--- src/rtl/pwm_peripheral.sv ---
// Register decode and 16-pin PWM output stage driven by the SPI peripheral's
// two transaction bytes; each pin is off, statically on, or PWM-modulated.
module pwm_peripheral #(
    parameter int unsigned CLK_DIV  = 13,
    parameter int unsigned MAX_ADDR = 4
) (
    input  logic       clk,
    input  logic       rst,
    input  logic [7:0] cfg_lo,
    input  logic [7:0] cfg_hi,
    output logic [7:0] uo_out,
    output logic [7:0] uio_out,
    output logic       pwm_tick
);

    localparam int unsigned BYTE_W = 8;
    localparam int unsigned ADDR_W = 7;
    localparam int unsigned PIN_W  = 16;
    localparam int unsigned CNT_W  = 8;
    localparam int unsigned PRE_W  = 8;

    localparam logic [PRE_W-1:0]  PRE_LAST = PRE_W'(CLK_DIV - 1);
    localparam logic [ADDR_W-1:0] MAX_A    = ADDR_W'(MAX_ADDR);
    localparam logic [CNT_W-1:0]  CNT_LAST = '1;

    localparam logic [ADDR_W-1:0] A_EN_OUT_LO = ADDR_W'(0);
    localparam logic [ADDR_W-1:0] A_EN_OUT_HI = ADDR_W'(1);
    localparam logic [ADDR_W-1:0] A_EN_PWM_LO = ADDR_W'(2);
    localparam logic [ADDR_W-1:0] A_EN_PWM_HI = ADDR_W'(3);
    localparam logic [ADDR_W-1:0] A_DUTY      = ADDR_W'(4);

    // SPI transaction as seen on the two bytes
    typedef struct packed {
        logic [BYTE_W-1:0] data;
        logic [ADDR_W-1:0] addr;
        logic              wr_flag;
    } cfg_t;

    cfg_t              cfg_c;
    cfg_t              prev_cfg;
    logic              wr_c;

    logic [BYTE_W-1:0] en_out_lo;
    logic [BYTE_W-1:0] en_out_hi;
    logic [BYTE_W-1:0] en_pwm_lo;
    logic [BYTE_W-1:0] en_pwm_hi;
    logic [BYTE_W-1:0] duty;
    logic [BYTE_W-1:0] duty_act;

    logic [PRE_W-1:0]  pre_cnt;
    logic [CNT_W-1:0]  pwm_cnt;
    logic              step_c;
    logic              wrap_c;
    logic              level_c;
    logic [PIN_W-1:0]  pin_c;

    assign cfg_c = {cfg_hi, cfg_lo};

    // A write is any change of the byte pair that carries a valid write request
    assign wr_c = (cfg_c != prev_cfg) && cfg_c.wr_flag && (cfg_c.addr <= MAX_A);

    always_ff @(posedge clk) begin
        if (rst) begin
            prev_cfg <= '0;
        end else begin
            prev_cfg <= cfg_c;
        end
    end

    // Control register file
    always_ff @(posedge clk) begin
        if (rst) begin
            en_out_lo <= '0;
            en_out_hi <= '0;
            en_pwm_lo <= '0;
            en_pwm_hi <= '0;
            duty      <= '0;
        end else if (wr_c) begin
            case (cfg_c.addr)
                A_EN_OUT_LO: en_out_lo <= cfg_c.data;
                A_EN_OUT_HI: en_out_hi <= cfg_c.data;
                A_EN_PWM_LO: en_pwm_lo <= cfg_c.data;
                A_EN_PWM_HI: en_pwm_hi <= cfg_c.data;
                A_DUTY:      duty      <= cfg_c.data;
                default: ;
            endcase
        end
    end

    assign step_c = (pre_cnt == PRE_LAST);
    assign wrap_c = step_c && (pwm_cnt == CNT_LAST);

    // Prescaler and PWM period counter
    always_ff @(posedge clk) begin
        if (rst) begin
            pre_cnt <= '0;
            pwm_cnt <= '0;
        end else begin
            if (step_c) begin
                pre_cnt <= '0;
                pwm_cnt <= pwm_cnt + CNT_W'(1);
            end else begin
                pre_cnt <= pre_cnt + PRE_W'(1);
            end
        end
    end

    // Duty shadow only reloads at the period boundary so a period is never torn
    always_ff @(posedge clk) begin
        if (rst) begin
            duty_act <= '0;
            pwm_tick <= 1'b0;
        end else begin
            pwm_tick <= wrap_c;
            if (wrap_c) begin
                duty_act <= duty;
            end
        end
    end

    always_comb begin
        level_c = 1'b0;
        if (duty_act == '0) begin
            level_c = 1'b0;
        end else if (duty_act == '1) begin
            level_c = 1'b1;
        end else begin
            level_c = (pwm_cnt < duty_act);
        end
    end

    assign pin_c = {en_out_hi, en_out_lo}
                 & (~{en_pwm_hi, en_pwm_lo} | {PIN_W{level_c}});

    always_ff @(posedge clk) begin
        if (rst) begin
            uo_out  <= '0;
            uio_out <= '0;
        end else begin
            uo_out  <= pin_c[BYTE_W-1:0];
            uio_out <= pin_c[PIN_W-1:BYTE_W];
        end
    end

endmodule

--- config.mk ---
export PLATFORM = asap7
export DESIGN_NAME = pwm_peripheral
export DESIGN_NICKNAME = d
export VERILOG_FILES = /design/src/rtl/pwm_peripheral.sv
export SDC_FILE = /design/constraint.sdc
export NUM_CORES = 1
export LEC_CHECK = 0
export BUFFER_PORTS_ARGS = -buffer_cell BUFx4_ASAP7_75t_R
export CAP_MARGIN = 40
export CORE_MARGIN = 1
export CORE_UTILIZATION = 40
export CORNER = BC
export CTS_BUF_LIST = BUFx4_ASAP7_75t_R BUFx8_ASAP7_75t_R
export DETAILED_ROUTE_END_ITERATION = 8
export HOLD_SLACK_MARGIN = 2.0
export SETUP_SLACK_MARGIN = 2.0
export SLEW_MARGIN = 0
export SYNTH_ARGS = -nofsm -noshare
export SYNTH_HDL_FRONTEND = slang
export SYNTH_SLANG_ARGS = --single-unit
export TNS_END_PERCENT = 30
--- constraint.sdc ---
# times in ps, capacitances in fF
create_clock -name clk -period 540 [get_ports clk]
set_input_delay 27 -clock clk [delete_from_list [all_inputs] [get_ports clk]]
set_output_delay 27 -clock clk [all_outputs]
set_load 0.5 [all_outputs]
# == After elaboration in Yosys (flattened, before gate mapping) ==
# Cells that the tools add are included.
# totals
regBits,97
wordCells,42
inputBits,18
# classes
n_mux,2
n_reduce_logical,11
bitwise,3
n_eq_ne,8
addsub,2
n_lt_le_gt_ge,2
# ops
op,n
$add A8 B1 Y8 const B,2
$and A16 B16 Y16,1
$eq A8 B8 Y1 const B,2
$ne A16 B16 Y1,1
$not A16 Y16,1
$or A16 B16 Y16,1
$eq A7 B2 Y1 const B,2
$reduce_and A2 Y1,5
$eq A8 B4 Y1 const B,1
$logic_not A8 Y1,1
$lt A8 B8 Y1,1
$eq A7 B1 Y1 const B,1
$eq A7 B3 Y1 const B,1
$le A7 B3 Y1 const B,1
$logic_not A7 Y1,1
$logic_and A1 B1 Y1,3
$mux W1,2
$reduce_or A2 Y1,1

# == Longest topological paths before layout ==
# Gate-level depths: netlist of the first run.
# depth
ltp_word,5
depth_mapped,8
ltp_nobuf,6

# == Worst setup path before layout of the first run ==
# OpenSTA, ideal clock, no wires.
# synth_timing
path_kind,reg2reg
start,register pre_cnt[0]
end,register duty_act[6]
required_ps,524.8
arrival_time_ps,226.5
stages_incl_launch_ff,9
path_slack_ps,298.3
path_cell_list,DFFHQNx1 NAND2x1 OR5x1 BUFx6f OR5x1 OR3x2 BUFx6f NAND2x1 OA211x2
# synth_via
elab_chain_len,2
# synth_rtl
item,line,rtl
start: declaration,50,logic [PRE_W-1:0] pre_cnt;
start signal: assignment,103,pre_cnt <= pre_cnt + PRE_W'(1);
$eq A8 B4 Y1,90,assign step_c = (pre_cnt == PRE_LAST);
$logic_and A1 B1 Y1,91,assign wrap_c = step_c && (pwm_cnt == CNT_LAST);
end signal: assignment,116,duty_act <= duty;
end: declaration,48,logic [BYTE_W-1:0] duty_act;
# Every way passes these cells.
# A chain may end at the register's enable or synchronous reset.

# == Worst setup path in the final report of the first run ==
# layout_timing
start,register prev_cfg[12] (netlist bit)
end,register en_pwm_lo[2]
# layout_via
elab_chain_len,4
# layout_rtl
item,line,rtl
start: declaration,40,cfg_t prev_cfg;
start signal: assignment,66,prev_cfg <= cfg_c;
$ne A16 B16 Y1,60,assign wr_c = (cfg_c != prev_cfg) && cfg_c.wr_flag && (cfg_c.addr <= MAX_A);
$logic_and A1 B1 Y1 (2 in a row),60,
$reduce_and A2 Y1 (no line),-,
end signal: assignment,82,A_EN_PWM_LO: en_pwm_lo <= cfg_c.data;
end: declaration,45,logic [BYTE_W-1:0] en_pwm_lo;
# Every way passes these cells.

==> reports/qor.yml, run 1 <==
crit_family: "simple AND/OR/NAND/NOR gates"
viasPerCell: 6.285
synthesis.nets: 443
place_ws_ps: 228.8
yosysWarningCount: 1
fin_hold_ws_ps: 5.387
place.gp.congestion: 0.5277
fin_ws_ps: 233.9
htreeDepth: 3
row_count: 44
finClkSkew_ps: 3.330
switching_share_pct: 23.99
final_cell_mix: "DFFHQNx1 (97), INVx1 (56), BUFx4 (43)"
rsz0062_at_grt: "false"
place_inst: 530
die_y_um: 14.04
hpwlAfterDp_um: 665.1
seq_power_share_pct: 60.9
first_pass_iters: 3
hold_viol: 0
remaining_drc_errors: 0
finalNonFillerCells: 561
crit_type: "flip-flop to flip-flop"
grt_usage_pct: 6.233
cts.clk_slew.worst_paths_ps: 21
status: "finished clean"
grt_pass1_wl_mm: 1.535
path_max_fanout: 28
cap_violations: 0
cts_inserted_buffers: 9
arrival_ps: 343
powerDensity_nw_per_um2: 6879
fmax_mhz: 3266
port_buffers: 34
synth_fa_ha_area_share_pct: 0.2264
largest_register: "prev_cfg"
finalSetupViolations: 0
io_pins: 35
slew_violations: 0
cts_sinks: 97
cts_tree: "built"
core_area_um2: 142.4
ir_drop_uv: 1583
end_kind: "flip-flop"
fin_setup_tns_ps: 0
p_leak_nw: 43.84
placed_cell_area_um2: 62.62
die_w_um: 14.04
ys.flop_type: "DFFHQNx1"
slowest_delay_ps: 75
internal-power_uw: 340.9
vias: 3526
areaGrowthSynthToFinish_pct: 12.48
yosysUniqueCellTypes: 30
largest_reg_flops: 16
clockBufferDepth: 2
synth_xor_area_share_pct: 6.087
syn_area_um2: 57.97
grt_pass1_vias: 3298
ctsResizeCount: 0
synth-seq-cells: 97
die-area_um2: 197.1
avgSynthCellArea_um2: 0.1364
critPathLaunchType: "flip-flop"
grt_max_degree: 32
max-slew-margin-rel_pct: 53.94
hp-class: "primary input to flip-flop"
crit_required_ps: 577
clk_latency_ps: 49
tightestPinTransition_ps: 147.4
final_common_cell: "DFFHQNx1"
drive_above_1_share_pct: 36.58
wl_per_cell_um: 1.704
ys_seq_area_share_pct: 48.79
crit_chain: "XOR2x2, AND4x1, AND5x1, AO21x1, NOR3x1, OAI21x1"
p_sw_uw: 107.6
synth_simple_gate_area_share_pct: 21.83
combPwrFrac_pct: 7.0
antenna_left: 0
antennaDiodeCount: 0
synth_compound_area_share_pct: 16.30
drt_iter0_drc: 75
p_total_uw: 448.5
min_period_over_period_pct: 56.69
power_frac_clock_pct: 32.0
finalNetCount: 486
async_flop_share_pct: 0
synthCells: 425
synth_comb_area_leader: "simple AND/OR/NAND/NOR gates"
overflow: 0
critPathBufInv: 0
period_minus_slack_ps: 306.1
initial_core_util_pct: 40.70
design_area_um2: 65.20
cts_root_buf: "BUFx4"
slowest_stage: "AO21x1"
wirelength_um: 956
fin_util_pct: 45.78
## worst paths after layout
| path | from | endpoint | slack (ps) | depth (start not counted) |
|---|---|---|---|---|
| worst max-delay path | prev_cfg[12]$_SDFF_PP0_ | en_pwm_lo[2]$_SDFFE_PP0P_ | 234 | 6 |
| worst min-delay path | cfg_lo[1] | prev_cfg[1]$_SDFF_PP0_ | 5 | 2 |
| worst max register to register | prev_cfg[12]$_SDFF_PP0_ | en_pwm_lo[2]$_SDFFE_PP0P_ | 234 | 6 |
| worst min register to register | en_pwm_hi[3]$_SDFFE_PP0P_ | uio_out[3]$_SDFF_PP0_ | 40 | 1 |
## power by group through the flow
stage | Combinational (mW) | Clock (mW) | Sequential (mW)
after global placement | 0.0292 | 0 | 0.284
final | 0.0315 | 0.144 | 0.273
after CTS | 0.0316 | 0.147 | 0.273
after detailed placement | 0.0292 | 0 | 0.284
after floorplan | 0.0218 | 0 | 0.284
after global routing | 0.0329 | 0.154 | 0.273
## logic make-up (layout without fill, tap and decap cells)
logic type               count (synthesis)  count (layout)
buffers and inverters                   74             122
flip-flops                              97              97
AO/OA/AOI/OAI                           93              93
AND/OR/NAND/NOR                        138             138
XOR/XNOR                                22              22
adder cells (fa/ha/maj)                  1               1
## Yosys cell counts (2+ instances only)
cell type,count,share of area [%]
BUFx6f,2,0.50
BUFx2,15,1.9
NOR2x1,20,3.0
AO21x1,36,5.4
OAI21x1,10,2.0
OR3x1,7,1.1
OA21x2,33,5.8
OR5x1,3,0.60
AND3x1,29,4.4
NAND2x1,21,3.2
OR2x2,15,2.3
OR4x1,12,2.1
XOR2x2,18,5.0
DFFHQNx1,97,49
OR3x2,2,0.35
XNOR2x2,4,1.1
OA211x2,10,2.0
AND2x2,21,3.2
INVx1,56,4.2
AND5x1,2,0.40
NOR3x1,2,0.55
AND4x1,2,0.35
## worst register-to-register path, stage delays in order, from the launching register on
cell,delay (ps)
DFFHQNx1,40
XOR2x2,25
AND4x1,23
AND5x1,32
AO21x1,76
NOR3x1,75
OAI21x1,23
## area by class of cell
| cell class | instances | area, um2 |
|---|---|---|
| Multi-Input combinational cell | 254 | 25.76 |
| Inverter | 56 | 2.449 |
| Clock inverter | 6 | 0.3937 |
| Tap cell | 88 | 2.566 |
| Clock buffer | 10 | 1.094 |
| Timing Repair Buffer | 50 | 4.651 |
| Fill cell | 733 | 77.22 |
| Sequential cell | 97 | 28.29 |
## what timing repair did
action	CTS	global route
endpoints found under the hold margin	15	0
setup buffers	0	0
endpoints found under the setup margin	0	0
hold buffers	15	0
## layer usage
layer | global-route usage, % | part of all wire (%) | vias to the layer above | routed length [um]
M1 | - | - | 1486 | -
M2 | 14.51 | 45 | 1882 | 428
M3 | 11.66 | 46 | 127 | 442
M4 | 1.728 | 5.6 | 31 | 54
M5 | 2.632 | 3.2 | 0 | 31
M6 | 0 | 0 | 0 | 0
M7 | 0 | 0 | - | 0
(Power assumes the default switching activity.)
==> run 2: changes to the inputs <==
clock period = 270 ps   (was 540 ps; I/O delays follow)
==> reports/qor.yml, run 2 (synthesis gave the netlist of run 1 again) <==
status: "finished clean"  # unchanged
first_pass_iters: 2  # was 3
place.gp.congestion: 0.5147  # was 0.5277
cts_inserted_buffers: 9  # unchanged
cts_sinks: 97  # unchanged
wl_m4_um: 42  # was 54 um
final_common_cell: "DFFHQNx1"  # unchanged
arrival_ps: 285  # was 343 ps
port_buffers: 34  # unchanged
largest_reg_flops: 16  # unchanged
antennaDiodeCount: 0  # unchanged
min_period_over_period_pct: 88.01  # was 56.69%
clk_latency_ps: 49  # about the same
io_pins: 35  # unchanged
critPathLaunchType: "flip-flop"  # unchanged
wl_m2_um: 451  # was 428 um
path_max_fanout: 15  # was 28
wirelength_um: 999  # was 956 um
die_w_um: 14.04  # unchanged
largest_register: "prev_cfg"  # unchanged
vias: 3604  # was 3526
hpwlAfterDp_um: 673.6  # was 665.1 um
slew_violations: 0  # unchanged
multiInputGateArea_um2: 25.76  # unchanged
slowest_stage: "DFFHQNx1"  # was AO21x1
remaining_drc_errors: 0  # unchanged
grt_pass1_wl_mm: 1.630  # was 1.535 mm
crit_required_ps: 317  # was 577 ps
finalSetupViolations: 0  # unchanged
die_y_um: 14.04  # unchanged
initial_core_util_pct: 40.70  # unchanged
row_count: 44  # unchanged
powerDensity_nw_per_um2: 13490  # was 6879 nW/um2
rsz0062_at_grt: "false"  # unchanged
grt_usage_pct: 6.557  # was 6.233%
finClkSkew_ps: 4.025  # was 3.330 ps
end_kind: "flip-flop"  # unchanged
grt_pass1_vias: 3511  # was 3298
finalNetCount: 507  # was 486
viasPerCell: 6.214  # was 6.285
fmax_mhz: 4208  # was 3266 MHz
die-area_um2: 197.1  # unchanged
drt_iter0_drc: 105  # was 75
overflow: 0  # unchanged
fin_util_pct: 46.89  # was 45.78%
areaGrowthSynthToFinish_pct: 15.19  # was 12.48%
m3_length_um: 473  # was 442 um
drive_above_1_share_pct: 39.02  # was 36.58%
seqCellArea_um2: 28.29  # unchanged
htreeDepth: 3  # unchanged
max-slew-margin-rel_pct: 62.24  # was 53.94%
ir_drop_uv: 3190  # was 1583 uV
crit_type: "flip-flop to flip-flop"  # unchanged
core_area_um2: 142.4  # unchanged
crit_chain: "NAND2x1, OR5x1, OR5x1, OR3x2, OR2x2, OA211x2"  # was XOR2x2, AND4x1, AND5x1, AO21x1, NOR3x1, OAI21x1
cts.clk_slew.worst_paths_ps: 20  # was 21 ps
grt_max_degree: 29  # was 32
nFillCells: 719  # was 733
final_cell_mix: "DFFHQNx1 (97), INVx1 (56), BUFx4 (44)"  # was DFFHQNx1 (97), INVx1 (56), BUFx4 (43)
hp-class: "primary input to flip-flop"  # unchanged
p_leak_nw: 45.19  # was 43.84 nW
clockBufferDepth: 2  # unchanged
tightestPinTransition_ps: 120.8  # was 147.4 ps
fin_hold_ws_ps: 7.548  # was 5.387 ps
critical_path.most_common_cell: "OR5x1"
cap_violations: 0  # unchanged
cts_tree: "built"  # unchanged
cts_root_buf: "BUFx4"  # unchanged
wl_per_cell_um: 1.722  # was 1.704 um
slowest_delay_ps: 53  # was 75 ps
fin_setup_tns_ps: 0  # unchanged
hold_viol: 0  # unchanged
period_minus_slack_ps: 237.6  # was 306.1 ps
antenna_left: 0  # unchanged
==> run 2: cell types whose count changed in the layout (fill, tap and decap cells not counted) <==
cell and delta:
BUFx3 +3, INVx2 -3, BUFx2 +17, BUFx6f +1, BUFx4 +1
==> run 2: layout make-up <==
cell class,count,share of cell area [%]
flip-flops and latches,97,42.36
repair buffers,71,9.432
well taps,88,3.843
multi-input cells,254,38.58
clock inverters,3,0.3275
inverters,56,3.668
clock buffers,11,1.790
==> run 2: routing by layer <==
layer  share of wire (%)  GRT usage [%]
M7                     0              0
M6                     0              0
M5                   3.1          2.674
M4                   4.2          1.809
M3                    47          12.52
M2                    45          15.05
==> run 2: stage by stage <==
stage	area (um2)	cells	setup slack, ps	total power [mW]
2_1_floorplan	57.97	425	28.26	0.6115
3_3_place_gp	63.03	534	32.28	0.6276
3_5_place_dp	63.03	534	28.34	0.6279
4_1_cts	66.63	578	33.32	0.9062
5_1_grt	66.78	580	25.49	0.9245
6_report	66.78	580	32.38	0.9008
==> run 2: critical path, delay by kind of cell (launching register included) <==
| family | cells | cell delay, ps |
|---|---|---|
| simple gates | 5 | 157 |
| flops | 1 | 53 |
| compound gates | 1 | 25 |
==> run 2: worst paths after layout <==
kind | startpoint | to | slack (ps) | depth (start not counted)
min reg2reg | en_pwm_lo[7]$_SDFFE_PP0P_ | uo_out[7]$_SDFF_PP0_ | 40 | 1
max reg2reg | pre_cnt[0]$_SDFF_PP0_ | duty_act[0]$_SDFFE_PP0P_ | 32 | 6
min | rst | pwm_tick$_SDFF_PP0_ | 8 | 3
max | pre_cnt[0]$_SDFF_PP0_ | duty_act[0]$_SDFFE_PP0P_ | 32 | 6
==> run 2: what timing repair did <==
item	in CTS	in global routing
gates resized for setup	0	0
setup buffers	0	0
endpoints found under the hold margin	24	2
hold buffers	30	2
==> run 2: power breakdown <==
| group | leakage (nW) | switching (mW) | internal, mW |
|---|---|---|---|
| registers | 15.9 | 0.00424 | 0.543 |
| logic | 28.2 | 0.0310 | 0.0382 |
| clock network | 1.06 | 0.174 | 0.111 |
==> run 3: changes to the inputs <==
--- a/config.mk
+++ b/config.mk
@@ -7,3 +7,3 @@
 export LEC_CHECK = 0
-export BUFFER_PORTS_ARGS = -buffer_cell BUFx4_ASAP7_75t_R
+export BUFFER_PORTS_ARGS = -buffer_cell BUFx2_ASAP7_75t_R
 export CAP_MARGIN = 40
==> constraint.sdc (replaced) <==
# times in ps, capacitances in fF
create_clock -name clk -period 270 [get_ports clk]
set_input_delay 54 -clock clk [delete_from_list [all_inputs] [get_ports clk]]
set_output_delay 54 -clock clk [all_outputs]
set_load 0.5 [all_outputs]
==> reports/qor.yml, run 3 (synthesis gave the netlist of run 1 again) <==
cts.clk_slew.worst_paths_ps: 20  # about the same
die-area_um2: 197.1  # unchanged
hpwlAfterDp_um: 694.7  # was 673.6 um
tightestPinTransition_ps: 104.1  # was 120.8 ps
finClkSkew_ps: 2.822  # was 4.025 ps
cap_violations: 0  # unchanged
period_minus_slack_ps: 235.0  # was 237.6 ps
cts_sinks: 97  # unchanged
arrival_ps: 282  # was 285 ps
crit_required_ps: 317  # about the same
min-delay-start: "cfg_lo[7]"  # was rst
remaining_drc_errors: 0  # unchanged
final_common_cell: "DFFHQNx1"  # unchanged
rsz0062_at_grt: "false"  # unchanged
critPathLaunchType: "flip-flop"  # unchanged
htreeDepth: 3  # unchanged
place.gp.congestion: 0.5254  # was 0.5147
hold_viol: 0  # unchanged
clockBufferDepth: 2  # unchanged
grtUsagem2_pct: 14.42  # was 15.05%
final_cell_mix: "DFFHQNx1 (97), INVx1 (56), AO21x1 (36)"  # was DFFHQNx1 (97), INVx1 (56), BUFx4 (44)
ctsResizeCount: 0  # unchanged
wirelength_um: 962  # was 999 um
grt_util_m4_pct: 1.911  # was 1.809%
path_max_fanout: 15  # unchanged
cts_inserted_buffers: 9  # unchanged
holdPathStages: 2  # was 3
grt_usage_pct: 6.345  # was 6.557%
first_pass_iters: 2  # unchanged
finalSetupViolations: 0  # unchanged
antenna_left: 0  # unchanged
grt_pass1_wl_mm: 1.562  # was 1.630 mm
largest_register: "prev_cfg"  # unchanged
cts_root_buf: "BUFx4"  # unchanged
min_period_over_period_pct: 87.04  # was 88.01%
die_y_um: 14.04  # unchanged
gr-usage-m3_pct: 12.22  # was 12.52%
finalNetCount: 484  # was 507
grt_pass1_vias: 3304  # was 3511
overflow: 0  # unchanged
postCtsHoldBufs: 0  # was 30
end_kind: "flip-flop"  # unchanged
nFillCells: 747  # was 719
port_buffers: 34  # unchanged
top_usage_layer: "M2"  # unchanged
drive_above_1_share_pct: 36.31  # was 39.02%
viasPerCell: 6.247  # was 6.214
slew_violations: 0  # unchanged
areaGrowthSynthToFinish_pct: 11.54  # was 15.19%
cts_tree: "built"  # unchanged
design_area_um2: 64.66  # was 66.78 um2
grt_max_degree: 26  # was 29
max-slew-margin-rel_pct: 67.47  # was 62.24%
fin_setup_tns_ps: 0  # unchanged
reg2regPathDepth: 6  # unchanged
p_leak_nw: 43.79  # was 45.19 nW
fmax_mhz: 4255  # was 4208 MHz
antennaDiodeCount: 0  # unchanged
vias: 3492  # was 3604
initial_core_util_pct: 40.70  # unchanged
postCtsSetupBuffers: 0  # unchanged
ir_drop_uv: 3394  # was 3190 uV
critPathLaunch: "pre_cnt[4]$_SDFF_PP0_"  # was pre_cnt[0]$_SDFF_PP0_
clk_latency_ps: 48  # was 49 ps
largest_reg_flops: 16  # unchanged
io_pins: 35  # unchanged
die_w_um: 14.04  # unchanged
status: "finished clean"  # unchanged
crit_type: "flip-flop to flip-flop"  # unchanged
placed_cell_area_um2: 62.88  # was 63.03 um2
row_count: 44  # unchanged
wl_per_cell_um: 1.721  # was 1.722 um
hp-class: "primary input to flip-flop"  # unchanged
powerDensity_nw_per_um2: 14390  # was 13490 nW/um2
worst_r2r_startpoint: "pre_cnt[4]$_SDFF_PP0_"  # was pre_cnt[0]$_SDFF_PP0_
drt_iter0_drc: 106  # was 105
core_area_um2: 142.4  # unchanged
-- run 3: path summary, 6_finish.rpt --
check             slack (ps)                       end
hold / removal            21    prev_cfg[7]$_SDFF_PP0_
hold reg to reg           39      uo_out[7]$_SDFF_PP0_
setup / recovery          35  duty_act[1]$_SDFFE_PP0P_
setup reg to reg          35  duty_act[1]$_SDFFE_PP0P_
-- run 3: through the flow --
step	std cells	utilization, %	total power [mW]	worst slack, ps	hold WS (ps)
2_1_floorplan	425	-	0.6115	28.26	40.42
3_3_place_gp	543	44.15	0.6275	19.11	41.22
3_5_place_dp	543	44.15	0.6276	17.20	40.94
4_1_cts	559	45.40	0.9364	36.27	18.84
5_1_grt	559	45.40	0.9520	30.51	17.26
6_report	559	45.40	0.9304	35.00	20.70
-- run 3: cell type report --
cell class                      count  area [um2]  share of cell area (%)
Inverter                           56       2.449                   3.788
Timing Repair Buffer               48       3.820                   5.908
Clock inverter                      2      0.1312                  0.2029
Multi-Input combinational cell    254       25.76                   39.84
Clock buffer                       14       1.648                   2.548
Sequential cell                    97       28.29                   43.74
Tap cell                           88       2.566                   3.968
-- run 3: worst max-delay path, cell delays in order (launching register included) --
cell	delay [ps]
DFFHQNx1	50
NAND2x1	8
OR5x1	36
OR5x1	42
OR3x2	44
OR2x2	25
OA211x2	25
-- run 3: per-layer routing --
| metal | vias to the layer above | routed length (um) |
|---|---|---|
| M4 | 29 | 56 |
| M3 | 122 | 450 |
| M5 | 0 | 28 |
| M1 | 1482 | - |
| M7 | - | 0 |
| M6 | 0 | 0 |
| M2 | 1859 | 427 |
-- run 3: power by group --
part | switching (mW) | internal, mW
clock network | 0.174 | 0.150
registers | 0.00368 | 0.543
logic | 0.0296 | 0.0299
total | 0.208 | 0.723
